### config.mk
export PLATFORM = ihp-sg13g2
export DESIGN_NAME = flag_rate_monitor
export DESIGN_NICKNAME = d
export VERILOG_FILES = /design/src/rtl/flag_mon_pkg.sv /design/src/rtl/flag_win_timer.sv /design/src/rtl/flag_rate_monitor.sv
export SDC_FILE = /design/constraint.sdc
export NUM_CORES = 1
export LEC_CHECK = 0
export ABC_AREA = 1
export BUFFER_PORTS_ARGS = -buffer_cell sg13g2_buf_2
export CORE_MARGIN = 25
export CORE_UTILIZATION = 60
export CTS_CLUSTER_SIZE = 4
export DETAILED_ROUTE_END_ITERATION = 6
export GPL_TIMING_DRIVEN = 0
export HOLD_SLACK_MARGIN = 0.08
export PLACE_DENSITY = 0.85
export SYNTH_ARGS = -nofsm -noshare
export SYNTH_HDL_FRONTEND = slang
export SYNTH_SLANG_ARGS = --single-unit
### constraint.sdc
create_clock -name clk -period 2.7 [get_ports clk]
set_clock_uncertainty 0.2 [all_clocks]
set_input_delay 0.135 -clock clk [delete_from_list [all_inputs] [get_ports clk]]
set_output_delay 0.135 -clock clk [all_outputs]
set_load 0.02 [all_outputs]
### src/rtl/flag_mon_pkg.sv
// Shared types and default widths for the flag rate monitor.
package flag_mon_pkg;

  typedef enum logic [0:0] {
    FM_IDLE  = 1'b0,
    FM_COUNT = 1'b1
  } fm_state_e;

  localparam int FM_CNT_W  = 8;
  localparam int FM_LOST_W = 8;
  localparam int FM_GAP_W  = 8;

endpackage

### src/rtl/flag_win_timer.sv
// Window timer: counts cycles while run=1 and pulses win_end on the last
// cycle of each WIN_LEN-cycle window, then wraps straight into the next one.
module flag_win_timer
  import flag_mon_pkg::*;
#(
  parameter int WIN_LEN = 64
) (
  input  logic clk,
  input  logic rst,
  input  logic run,
  output logic win_end
);

  localparam int TW = (WIN_LEN > 1) ? $clog2(WIN_LEN) : 1;
  localparam logic [TW-1:0] LAST = TW'(WIN_LEN - 1);

  logic [TW-1:0] tcnt_q, tcnt_d;

  // Advance the window counter; it is held at 0 whenever run is low.
  always_comb begin
    tcnt_d  = '0;
    win_end = 1'b0;
    if (run) begin
      if (tcnt_q == LAST) begin
        win_end = 1'b1;
      end else begin
        tcnt_d = tcnt_q + 1'b1;
      end
    end
  end

  // Window counter register.
  always_ff @(posedge clk) begin
    if (rst) begin
      tcnt_q <= '0;
    end else begin
      tcnt_q <= tcnt_d;
    end
  end

endmodule

### src/rtl/flag_rate_monitor.sv
// Flag rate monitor: counts one-cycle flag pulses over fixed windows and
// offers each window's result on a valid/ready report buffer. A result that
// completes while the previous report is still unaccepted is dropped and
// tallied in lost_cnt.
// Optional feature: define FLAG_MON_GAP_EN to compile in the longest
// flag-free run measurement (rpt_gap port and GAP_W parameter).
module flag_rate_monitor
  import flag_mon_pkg::*;
#(
  parameter int WIN_LEN = 64,
  parameter int CNT_W   = FM_CNT_W,
  parameter int LOST_W  = FM_LOST_W
`ifdef FLAG_MON_GAP_EN
  , parameter int GAP_W = FM_GAP_W
`endif
) (
  input  logic              clk,
  input  logic              rst,
  input  logic              en,
  input  logic              flag,
  input  logic              rpt_ready,
  output logic              rpt_valid,
  output logic [CNT_W-1:0]  rpt_count,
  output logic              rpt_ovf,
  output logic [LOST_W-1:0] lost_cnt
`ifdef FLAG_MON_GAP_EN
  , output logic [GAP_W-1:0] rpt_gap
`endif
);

  fm_state_e         state_q, state_d;
  logic              in_count;
  logic              win_end;

  logic [CNT_W-1:0]  cnt_q, cnt_d;
  logic              ovf_q, ovf_d;
  logic [CNT_W-1:0]  fin_cnt;
  logic              fin_ovf;

  logic              rpt_valid_q, rpt_valid_d;
  logic [CNT_W-1:0]  rpt_count_q, rpt_count_d;
  logic              rpt_ovf_q, rpt_ovf_d;
  logic [LOST_W-1:0] lost_q, lost_d;
  logic              load;
  logic              drop;

  assign in_count = (state_q == FM_COUNT);

  flag_win_timer #(
    .WIN_LEN (WIN_LEN)
  ) u_timer (
    .clk     (clk),
    .rst     (rst),
    .run     (in_count),
    .win_end (win_end)
  );

  // FSM next state: en starts counting, en low abandons the window.
  always_comb begin
    state_d = state_q;
    case (state_q)
      FM_IDLE:  if (en)  state_d = FM_COUNT;
      FM_COUNT: if (!en) state_d = FM_IDLE;
      default:  state_d = FM_IDLE;
    endcase
  end

  // Flag counting: fin_* include this cycle's flag, so an end-cycle flag
  // belongs to the ending window; counters restart at 0 after window end.
  always_comb begin
    fin_cnt = cnt_q;
    fin_ovf = ovf_q;
    if (flag) begin
      if (&cnt_q) fin_ovf = 1'b1;
      else        fin_cnt = cnt_q + 1'b1;
    end
    cnt_d = '0;
    ovf_d = 1'b0;
    if (in_count && !win_end) begin
      cnt_d = fin_cnt;
      ovf_d = fin_ovf;
    end
  end

  // Report buffer: load when empty or being drained this cycle, otherwise
  // drop the new result and bump the saturating lost counter.
  always_comb begin
    load        = win_end && (!rpt_valid_q || rpt_ready);
    drop        = win_end && rpt_valid_q && !rpt_ready;
    rpt_valid_d = rpt_valid_q;
    rpt_count_d = rpt_count_q;
    rpt_ovf_d   = rpt_ovf_q;
    lost_d      = lost_q;
    if (load) begin
      rpt_valid_d = 1'b1;
      rpt_count_d = fin_cnt;
      rpt_ovf_d   = fin_ovf;
    end else if (rpt_valid_q && rpt_ready) begin
      rpt_valid_d = 1'b0;
    end
    if (drop && !(&lost_q)) begin
      lost_d = lost_q + 1'b1;
    end
  end

  // State, counters and report registers.
  always_ff @(posedge clk) begin
    if (rst) begin
      state_q     <= FM_IDLE;
      cnt_q       <= '0;
      ovf_q       <= 1'b0;
      rpt_valid_q <= 1'b0;
      rpt_count_q <= '0;
      rpt_ovf_q   <= 1'b0;
      lost_q      <= '0;
    end else begin
      state_q     <= state_d;
      cnt_q       <= cnt_d;
      ovf_q       <= ovf_d;
      rpt_valid_q <= rpt_valid_d;
      rpt_count_q <= rpt_count_d;
      rpt_ovf_q   <= rpt_ovf_d;
      lost_q      <= lost_d;
    end
  end

  assign rpt_valid = rpt_valid_q;
  assign rpt_count = rpt_count_q;
  assign rpt_ovf   = rpt_ovf_q;
  assign lost_cnt  = lost_q;

`ifdef FLAG_MON_GAP_EN
  logic [GAP_W-1:0] gap_q, gap_d;
  logic [GAP_W-1:0] gmax_q, gmax_d;
  logic [GAP_W-1:0] rpt_gap_q, rpt_gap_d;
  logic [GAP_W-1:0] gap_inc;
  logic [GAP_W-1:0] cand;
  logic [GAP_W-1:0] gmax_fin;

  // Gap tracking: a flag closes the current run at gap_q; a flag-free end
  // cycle closes the trailing run including that cycle (gap_q + 1).
  always_comb begin
    gap_inc  = (&gap_q) ? gap_q : gap_q + 1'b1;
    cand     = flag ? gap_q : gap_inc;
    gmax_fin = gmax_q;
    if ((flag || win_end) && (cand > gmax_q)) begin
      gmax_fin = cand;
    end
    gap_d  = '0;
    gmax_d = '0;
    if (in_count && !win_end) begin
      gap_d  = flag ? '0 : gap_inc;
      gmax_d = gmax_fin;
    end
    rpt_gap_d = load ? gmax_fin : rpt_gap_q;
  end

  // Gap registers.
  always_ff @(posedge clk) begin
    if (rst) begin
      gap_q     <= '0;
      gmax_q    <= '0;
      rpt_gap_q <= '0;
    end else begin
      gap_q     <= gap_d;
      gmax_q    <= gmax_d;
      rpt_gap_q <= rpt_gap_d;
    end
  end

  assign rpt_gap = rpt_gap_q;
`endif

endmodule

[Word level (Yosys, flattened, before mapping)]
Cells that the tools add are included.
Word-level totals
  bits in registers: 34
  input port bits: 5
  output and inout bits: 18
Cells by class
  add/subtract/negate cells: 3
  equal/unequal tests: 1
  muxes and demuxes: 9
  bitwise operators: 2
  reductions and logical operators: 16
Operators with widths (number)
  8-bit by 1-bit adder with 8-bit output, second input constant: 2
  8-bit two-way mux: 2
  8-bit AND reduction: 2
  1-bit two-way mux: 7
  6-bit by 1-bit adder with 6-bit output, second input constant: 1
  6-bit == test, second input constant: 1
  1-bit logical AND: 6
  1-bit zero test: 4
  3-bit OR reduction: 1
  1-bit inverter: 2
  2-bit nonzero test: 1
  2-bit OR reduction: 1
  1-bit logical OR: 1

[Longest topological paths before layout]
Gate-level depths: netlist (run 1).
  depth after elaboration: 7
  gate-level depth with buffers: 9

[Hierarchy]
From an unflattened synthesis (run 1), not the netlist that was laid out.
Second synthesis, totals
  cell total of the unflattened synthesis: 183
  area, all modules: 2924.8 um2
By module, submodules not included
  flag_rate_monitor: times used 1, cells an instance 151, area an instance 2405.9 um2, sequential area each 1371.7 um2
  flag_win_timer: times used 1, cells an instance 32, area an instance 518.9 um2, sequential area each 293.9 um2

[Worst setup path after synthesis (run 1)]
Ideal clock, no wire load.
  path type: reg2reg
  start: register lost_q[0], in the netlist lost_cnt[0]
  end: register lost_q[0], in the netlist lost_cnt[0]
  arrival: 1011 ps
  path slack: 1370 ps
  cell stages (with the launch flop): 9
  path buffers: 1
  clock period less this slack: 1330 ps
  cells stage by stage: dfrbpq_1 > nand3_1 > nor3_1 > nand4_1 > buf_4 > nand2_2 > inv_2 > nor2_1 > nor2_1
Between the ends
  cells in the longest elaborated chain, start to end: 3
  elaborated cells on any way between the ends: 4
  those cells by class: add/sub: 1; reduce/logical: 3
Ends and longest elaborated chain
  start, declared: RTL line flag_rate_monitor.sv:43  | logic [LOST_W-1:0] lost_q, lost_d;
  start signal, assigned: RTL line flag_rate_monitor.sv:123  | lost_q <= lost_d;
  parallel branches: the longest is 3 deep, another holds 8-bit by 1-bit adder with 8-bit output
Parallel ways; which one is timed is not known.
A chain may end at the register's enable or synchronous reset.

[Worst setup path after layout (run 1)]
  start: register u_timer.tcnt_q[0]
  end: register rpt_count_q[7], in the netlist rpt_count[7]
Between the ends
  cells in the longest elaborated chain, start to end: 4
Ends and longest elaborated chain
  start, declared: RTL line flag_win_timer.sv:17  | logic [TW-1:0] tcnt_q, tcnt_d;
  start signal, assigned: RTL line flag_win_timer.sv:37  | tcnt_q <= tcnt_d;
  6-bit == test: RTL line flag_win_timer.sv:24  | if (tcnt_q == LAST) begin
  1-bit two-way mux: RTL line flag_win_timer.sv:24
  1-bit two-way mux: RTL line flag_win_timer.sv:23  | if (run) begin
  1-bit logical AND: RTL line flag_rate_monitor.sv:88  | load = win_end && (!rpt_valid_q || rpt_ready);
  end signal, assigned: RTL line flag_rate_monitor.sv:121  | rpt_count_q <= rpt_count_d;
  end, declared: RTL line flag_rate_monitor.sv:41  | logic [CNT_W-1:0] rpt_count_q, rpt_count_d;
No other way between the ends.

==> results of run 1 <==
==> flip-flops by register name (all words and copies together) (netlist names) <==
signal	cells
rpt_count	8
lost_cnt	8
u_timer.tcnt_q	6
rpt_ovf	1
ovf_q	1
rpt_valid	1
in_count	1
cnt_q	8
==> power by group through the flow <==
stage	registers [mW]	clock network [mW]	logic [mW]
floorplan	0.691	0	0.0111
global placement	0.691	0	0.0145
detailed placement	0.691	0	0.0160
CTS	0.679	0.190	0.0203
global route	0.678	0.216	0.0247
finish	0.680	0.188	0.0220
==> layer usage <==
layer / wire length, um / part of all wire [%]
Metal4: 86 / 1.6
Metal5: 0 / 0
Metal2: 3130 / 59
Metal3: 2130 / 40
==> kinds of logic (layout without fill, tap and decap cells) <==
kind of cell	after synthesis	count (layout)	share of synthesized area (%)
AOI/OAI and AO/OA	29	29	9.13
xor gates and xnor gates	7	7	3.52
buffers and inverters	22	69	5.66
DFF	34	34	57.8
other	1	34	0.252
and+or+nand+nor	83	83	23.7
==> through the flow <==
stage               instances  hold WS, ns  setup WS (ns)
floorplan                 209       0.0251           1.37
global placement          230       0.0745           1.25
detailed placement        236       0.0735          0.808
CTS                       256       0.0886          0.778
global route              256        0.117          0.594
finish                    256       0.0897          0.724
==> layout by cell type (no fill, tap or decap), types with 7 or more instances in the layout <==
cell / n
sg13g2_dfrbpq_1: 34
sg13g2_tiehi: 34
sg13g2_buf_2: 30
sg13g2_nor2_1: 28
sg13g2_nand2_1: 22
sg13g2_inv_1: 21
sg13g2_a21oi_1: 18
sg13g2_o21ai_1: 11
sg13g2_nand3_1: 10
sg13g2_buf_1: 9
sg13g2_nand2b_1: 7
==> worst paths after layout <==
check / from / endpoint / slack (ns)
setup / recovery: u_timer.tcnt_q[0] / rpt_count[7] / 0.72
hold / removal: u_timer.tcnt_q[0] / u_timer.tcnt_q[0] / 0.09
setup reg to reg: u_timer.tcnt_q[0] / rpt_count[7] / 0.72
hold reg to reg: u_timer.tcnt_q[0] / u_timer.tcnt_q[0] / 0.09
==> cell type report <==
class | instances | area (sq um)
clock inverter | 6 | 32.7
inverter | 16 | 88.9
clock buffer | 9 | 81.6
tie | 34 | 247
buffer | 6 | 74.4
sequential | 34 | 1670
fill | 197 | 858
timing repair buffer | 32 | 316
multi-input combinational | 119 | 1050
==> timing repair <==
| action | CTS | global route |
|---|---|---|
| hold buffers | 5 | 0 |
| setup buffers | 0 | 0 |
| endpoints found under the hold margin | 10 | 0 |
==> run summary, run 1 <==
The Metal3 usage in global routing is 8.54%. The antenna violation net count after detailed routing was 0. For the worst setup path, the data required time is 2.62 ns.

For this run, the slowest stage of the critical path takes 0.26 ns. Clock-pin slew was measured on the worst setup and hold paths at 0.06 ns. For this run, the share of the core covered by cells in the final layout is 80.5%. For the wire length of the first global-routing pass, the log shows 8910 um. Synthesis instantiated 22 different standard cells from the library. The number of warnings reported in the yosys synthesis log is 1, and the via count is 1342. The later pin in the worst-skew pair is clocked with a latency of 0.25 ns. The run finished with clean final reports. Number of antenna violations at the first check in global routing: 0. Once detailed placement completed, the half-perimeter wirelength came to 4120 um. The run gives 0 as the number of well taps. The worst setup path category was reg -> reg.

The part of the total power dissipated in the clock network came out at 21.1%. The tools report the number of max-fanout violations in the final report as 0. The number of DRC markers after the initial detailed-route iteration is 58, and the setup total negative slack is 0 ns.

After synthesis, the cell types taking the most area are sg13g2_dfrbpq_1, sg13g2_nor2_1, sg13g2_a21oi_1, sg13g2_nand2_1, sg13g2_o21ai_1. The tools report the synthesized cell area as 2880 sq um. Pin placement for this block handled 23 I/O pins. Dominant delay contributor by cell family on the critical path: simple AND/OR/NAND/NOR gates. Row generation in the floorplan step produced 17 rows.

The average footprint of a synthesized cell works out to 16.4 sq um. After floorplanning, the core was sized to cover 4410 sq um. The tools report the leakage component of the power as 69.5 nW.

Total power for the finished layout comes to 889 uW. For this run, design rule violations remaining after detail routing come to 0. Power spread over the standard cell area amounts to 250 nW/um^2. The total wire length after detailed routing is 5350 um. In this run the vertical extent of the chip is 119 um. Counting buffers and inverters, the worst setup path is 10 cells deep.

The number of endpoints failing setup at the final stage is 0. The critical path's most frequent cell is sg13g2_buf_1. Clock tree root driver cell: sg13g2_buf_2.

The maximum fanout count along the critical path works out to 8. For the worst setup path, the data arrival time is 1.90 ns. TritonCTS built the clock tree. After synthesis, flip-flops and latches occupy 57.8% of the total area.

At the end of routability-driven placement, the weighted congestion stood at 0.497. The Metal2 track utilization from global routing is 15.4%, and the top achievable clock speed is 0.506 GHz. STA classifies the critical path startpoint as a flip-flop.

Maximum ir drop on the vdd rail: 0.00183 V. The die extent in x is 119 um. For the internal cell power, the log shows 759 uW.

The worst hold path belongs to the class reg -> reg. The worst setup path is captured at a flip-flop. Counting the buffers created by CTS gives 9. For the post-placement cell area, the log shows 3360 sq um. The run gives 0 as the diode insertion count for antenna repair.

The synthesis-to-layout area growth works out to 23.2%. The shortest clock period the worst path allows after layout is 1.98 ns, and the share of total power in sequential cells is 76.4%. Of the cells placed in the final design, the portion with a size suffix greater than 1 is 14.8%. The synthesized design contains 34 register bits.

The largest net degree at the start of global routing was 9; the count of endpoints failing hold in the final timing report was 0. Headroom to the max-slew limit came out at 87.0%. The critical path goes through nand2_2 > nor3_2 > nand4_1 > nor2b_1 > buf_4 > buf_1 > buf_8 > buf_1 > o21ai_1 > a21oi_1. For this run, the detailed router's first-pass iteration total came to 4.

For the post-CTS resize count, the log shows 0. During placement, the flow inserted port buffers numbering 21. The worst path uses 73.2% of the clock period.

The run gives 65.4% as the starting density of the core. Proportion of total power due to net switching: 14.7%. The hold-critical path depth came out at 1. The tools report the aggregate global routing overflow as 0.

In this run the power spent charging and discharging nets is 131 uW. Sorting the synthesized cells by how often they occur yields sg13g2_dfrbpq_1, sg13g2_nor2_1, sg13g2_nand2_1, sg13g2_a21oi_1, sg13g2_inv_1. Combinational logic is responsible for 2.5% of the overall power.

The tools report the total of max-cap violations as 0. The largest area contributor in the netlist was sg13g2_dfrbpq_1. Counting along the longest clock path gives a buffer depth of 2.

In this run the number of H-tree levels came out at 3. The layer with the highest usage is Metal2. The dominant cell by count in the synthesized netlist is sg13g2_dfrbpq_1.

The via count of the first global-routing pass is 1386. Global routing used 0% of the available Metal4 tracks. The vias per cell works out to 5.24. In the synthesized netlist the dominant register cell turns out to be sg13g2_dfrbpq_1.

For the pin with the worst max-slew slack, the measured transition is 0.326 ns. The fraction of synthesized cell area taken by the top area cell type was 57.8%. The post-synthesis cell count was 176; the combined buffer and inverter count along the critical path was 4. The full die area is 14200 sq um, and the cell depth of the worst flop-to-flop path is 10. The post-detailed-route wirelength per cell was 20.9 um; the number of pins with negative max-slew slack in the final report was 0.

Cell type of the slowest stage on the worst timing path: sg13g2_nand4_1. Setup repair after global routing left no endpoint under its margin. For the area of all placed cells without fillers, the log shows 3550 sq um. The clock sink count was 34. The logs give 5.78% for the global-route usage over all layers and 257 for the net total in the final layout.
Power figures use the tool's default switching activity.
==> inputs of run 2 (changes only) <==
CORE_ASPECT_RATIO = 0.75   (was unset)
CORE_UTILIZATION = 56   (was 60)
PLACE_DENSITY = 0.8   (was 0.85)
clock period = 1.9 ns   (was 2.7 ns; I/O delays follow)
==> run 2 against run 1 <==
Die area rose by 4.6%. Fmax is 16% higher. Worst setup slack got worse by 0.53 ns. Clock power is 87% higher. Worst hold slack worse by 0.0047 ns. First-iteration DRC count up 21%. Critical path type unchanged. Largest power group unchanged.
==> run summary, run 2 (synthesis results as in run 1) <==
The startpoint type of the worst setup path was a flip-flop. The tools report the number of clock buffers inserted by TritonCTS as 9 (unchanged). The tools report the antenna violation net count after detailed routing as 0 (unchanged). The logs give 2 (unchanged) for the maximum clock insertion buffer count and 0.19 ns (-0.53 ns) for the setup slack on the worst flop-to-flop path. Count of input and output buffers: 21 (unchanged). The run gives 9 (unchanged) as the largest net degree at the start of global routing.

For the starting density of the core, the log shows 58.1% (-7.3 points). The DRC violation count after routing was 0 (unchanged); the delay of the slowest critical-path stage was 0.20 ns (-0.06 ns). The post-CTS clock slew at the launch and capture registers of the worst setup and hold paths was 0.04 ns (-0.02 ns); the number of pins with negative max-slew slack in the final report was 0 (unchanged). The shortest clock period the worst path allows after layout is 1.71 ns (-0.267 ns), and the core outline area is 4960 sq um (+13%). The diode insertion count for antenna repair is 0 (unchanged). The data required time at the worst endpoint was 1.79 ns (-0.83 ns); the final period utilization was 89.9% (+17 points). The logs give 0 (unchanged) for the count of endpoints failing hold in the final timing report and 7440 um (-17%) for the wire length of the first global-routing pass. The worst hold path startpoint was u_timer.tcnt_q[0].

The multi-input combinational cell area is 1050 sq um (unchanged), and the number of top-level design ports is 23 (unchanged). TritonCTS built the clock tree. The worst-case setup margin in the final layout was 0.191 ns (-0.533 ns); the area of all placed cells without fillers was 3620 sq um (+1.8%).

The run gives 0 (unchanged) as the aggregate global routing overflow. The clock latency reported for the late side of the worst-skew pair was 0.22 ns (-0.03 ns); the maximum fanout count along the critical path was 8 (unchanged). The clock sink count was 34 (unchanged); the number of search-and-repair iterations in the first detailed-routing pass was 4 (unchanged).

Walking the worst path, the cells encountered are nand2_2 > nor3_2 > nand4_1 > nor2b_1 > buf_4 > buf_2 > buf_8 > buf_1 > o21ai_1 > a21oi_1. The pin slew with the least headroom to its limit was 0.285 ns (-0.0411 ns); the worst relative slew slack was 88.6% (+1.6 points). The number of DRC markers after the initial detailed-route iteration was 70 (+21%). The post-route non-filler standard cell count is 258 (+0.78%).

For the number of filler instances in the final layout, the log shows 234 (+19%). The combined buffer and inverter count along the critical path came out at 4 (unchanged). In this design, the largest share of critical-path delay is due to simple AND/OR/NAND/NOR gates. The number of max-fanout violations in the final report was 0 (unchanged); the via count was 1260 (-6.1%). Post-placement cell area: 3360 sq um (unchanged). The number of antenna violations at the first check in global routing came out at 0 (unchanged).

Number of well taps: 0 (unchanged). The leakage component of the power was 100 nW (+44%); the die extent in x was 133 um (+11%). Total wire length after detailed routing: 4540 um (-15%). The tools report the setup total negative slack as 0 ns (unchanged).

The run gives 236 (unchanged) as the number of placed instances with taps included. Compared with the post-synthesis result, the final layout area differs by 25.5%. Maximum level of the CTS H-tree: 3 (unchanged). The final core utilization is 72.9% (-7.7 points). Vertical die dimension: 112 um (-6.0%). The tools report the data arrival time of the critical path as 1.60 ns (-0.30 ns). For the number of endpoints failing setup at the final stage, the log shows 0 (unchanged). The top cell types in the final layout, fill and taps aside, are sg13g2_dfrbpq_1, sg13g2_tiehi, sg13g2_nor2_1. For the total of max-cap violations, the log shows 0 (unchanged). The fraction of layout instances using a drive strength above 1 was 15.1% (+0.27 points). The register area is 1670 sq um (unchanged).

The flow ran to the end, and the final reports show no timing, DRC or antenna violations. For this design, the slowest cell found on the critical path is sg13g2_dfrbpq_1. Critical path capture point type: a flip-flop.

For the global-route usage over all layers, the log shows 4.62% (-1.2 points). The most critical setup path has its startpoint at u_timer.tcnt_q[0]. Class of the tightest hold or removal check: reg -> reg. Setup repair after global routing left no endpoint under its margin.

The post-detailed-route wirelength per cell is 17.6 um (-16%), and the via count of the first global-routing pass is 1303 (-6.0%). The run gives 0.585 GHz (+16%) as the top achievable clock speed. The worst setup path category was reg -> reg. The sum of internal, switching and leakage power was 1.35 mW (+52%); the placement row count was 16 (-1). Final hold slack: 0.0850 ns (-0.00472 ns). The run gives 0.00184 V (+0.75%) as the maximum ir drop on the vdd rail. The tools report the worst slack after detailed placement as 0.0583 ns (-0.750 ns). The root buffer cell chosen for the clock tree is sg13g2_buf_4. The vias per cell is 4.88 (-6.8%), and the full die area is 14900 sq um (+4.6%).

The total power divided by cell area is 373 nW/um^2 (+49%). Beginning of the worst register-to-register path: u_timer.tcnt_q[0]. The tools report the last weighted congestion value of the routability-driven placer as 0.493 (-0.84%). The run gives 259 (+0.78%) as the net total in the final layout. For the detailed placement HPWL, the log shows 3520 um (-15%).
[run 2: changes by cell type in the layout (fill, tap and decap cells not counted), sizes merged]
cell  previous run  this run
buf             42        44
[run 2: worst paths after layout]
check                                          to  cells after the start
worst min register to register  u_timer.tcnt_q[0]                      1
worst min-delay path            u_timer.tcnt_q[0]                      1
worst max-delay path                 rpt_count[7]                     10
worst max register to register       rpt_count[7]                     10
[run 2: final cells by class]
| type | instances | area share [%] |
|---|---|---|
| timing repair buffer | 34 | 9.18 |
| inverter | 16 | 2.46 |
| buffer | 6 | 2.06 |
| multi-input combinational | 119 | 28.9 |
| tie | 34 | 6.82 |
| sequential | 34 | 46.0 |
| clock inverter | 6 | 0.903 |
| clock buffer | 9 | 3.61 |
[run 2: timing repair]
item                                    CTS  global route
hold buffers                              5             0
resized for setup                         0             1
endpoints found under the setup margin    0             7
setup buffers                             0             2
endpoints found under the hold margin    13             0
[run 2: routing by layer]
layer / up-vias / part of all wire [%] / global-route usage (%) / wire, um
Metal1: 724 / - / - / -
Metal2: 511 / 52 / 10.2 / 2350
Metal3: 25 / 46 / 8.45 / 2080
Metal4: 0 / 2.3 / 0 / 105
Metal5: - / 0 / 0 / 0
[run 2: power by group]
| group | internal, mW | total [mW] | switching, mW |
|---|---|---|---|
| combinational | 0.0115 | 0.0297 | 0.0182 |
| clock | 0.183 | 0.351 | 0.168 |
| sequential | 0.969 | 0.970 | 0.000988 |
| total | 1.16 | 1.35 | 0.187 |
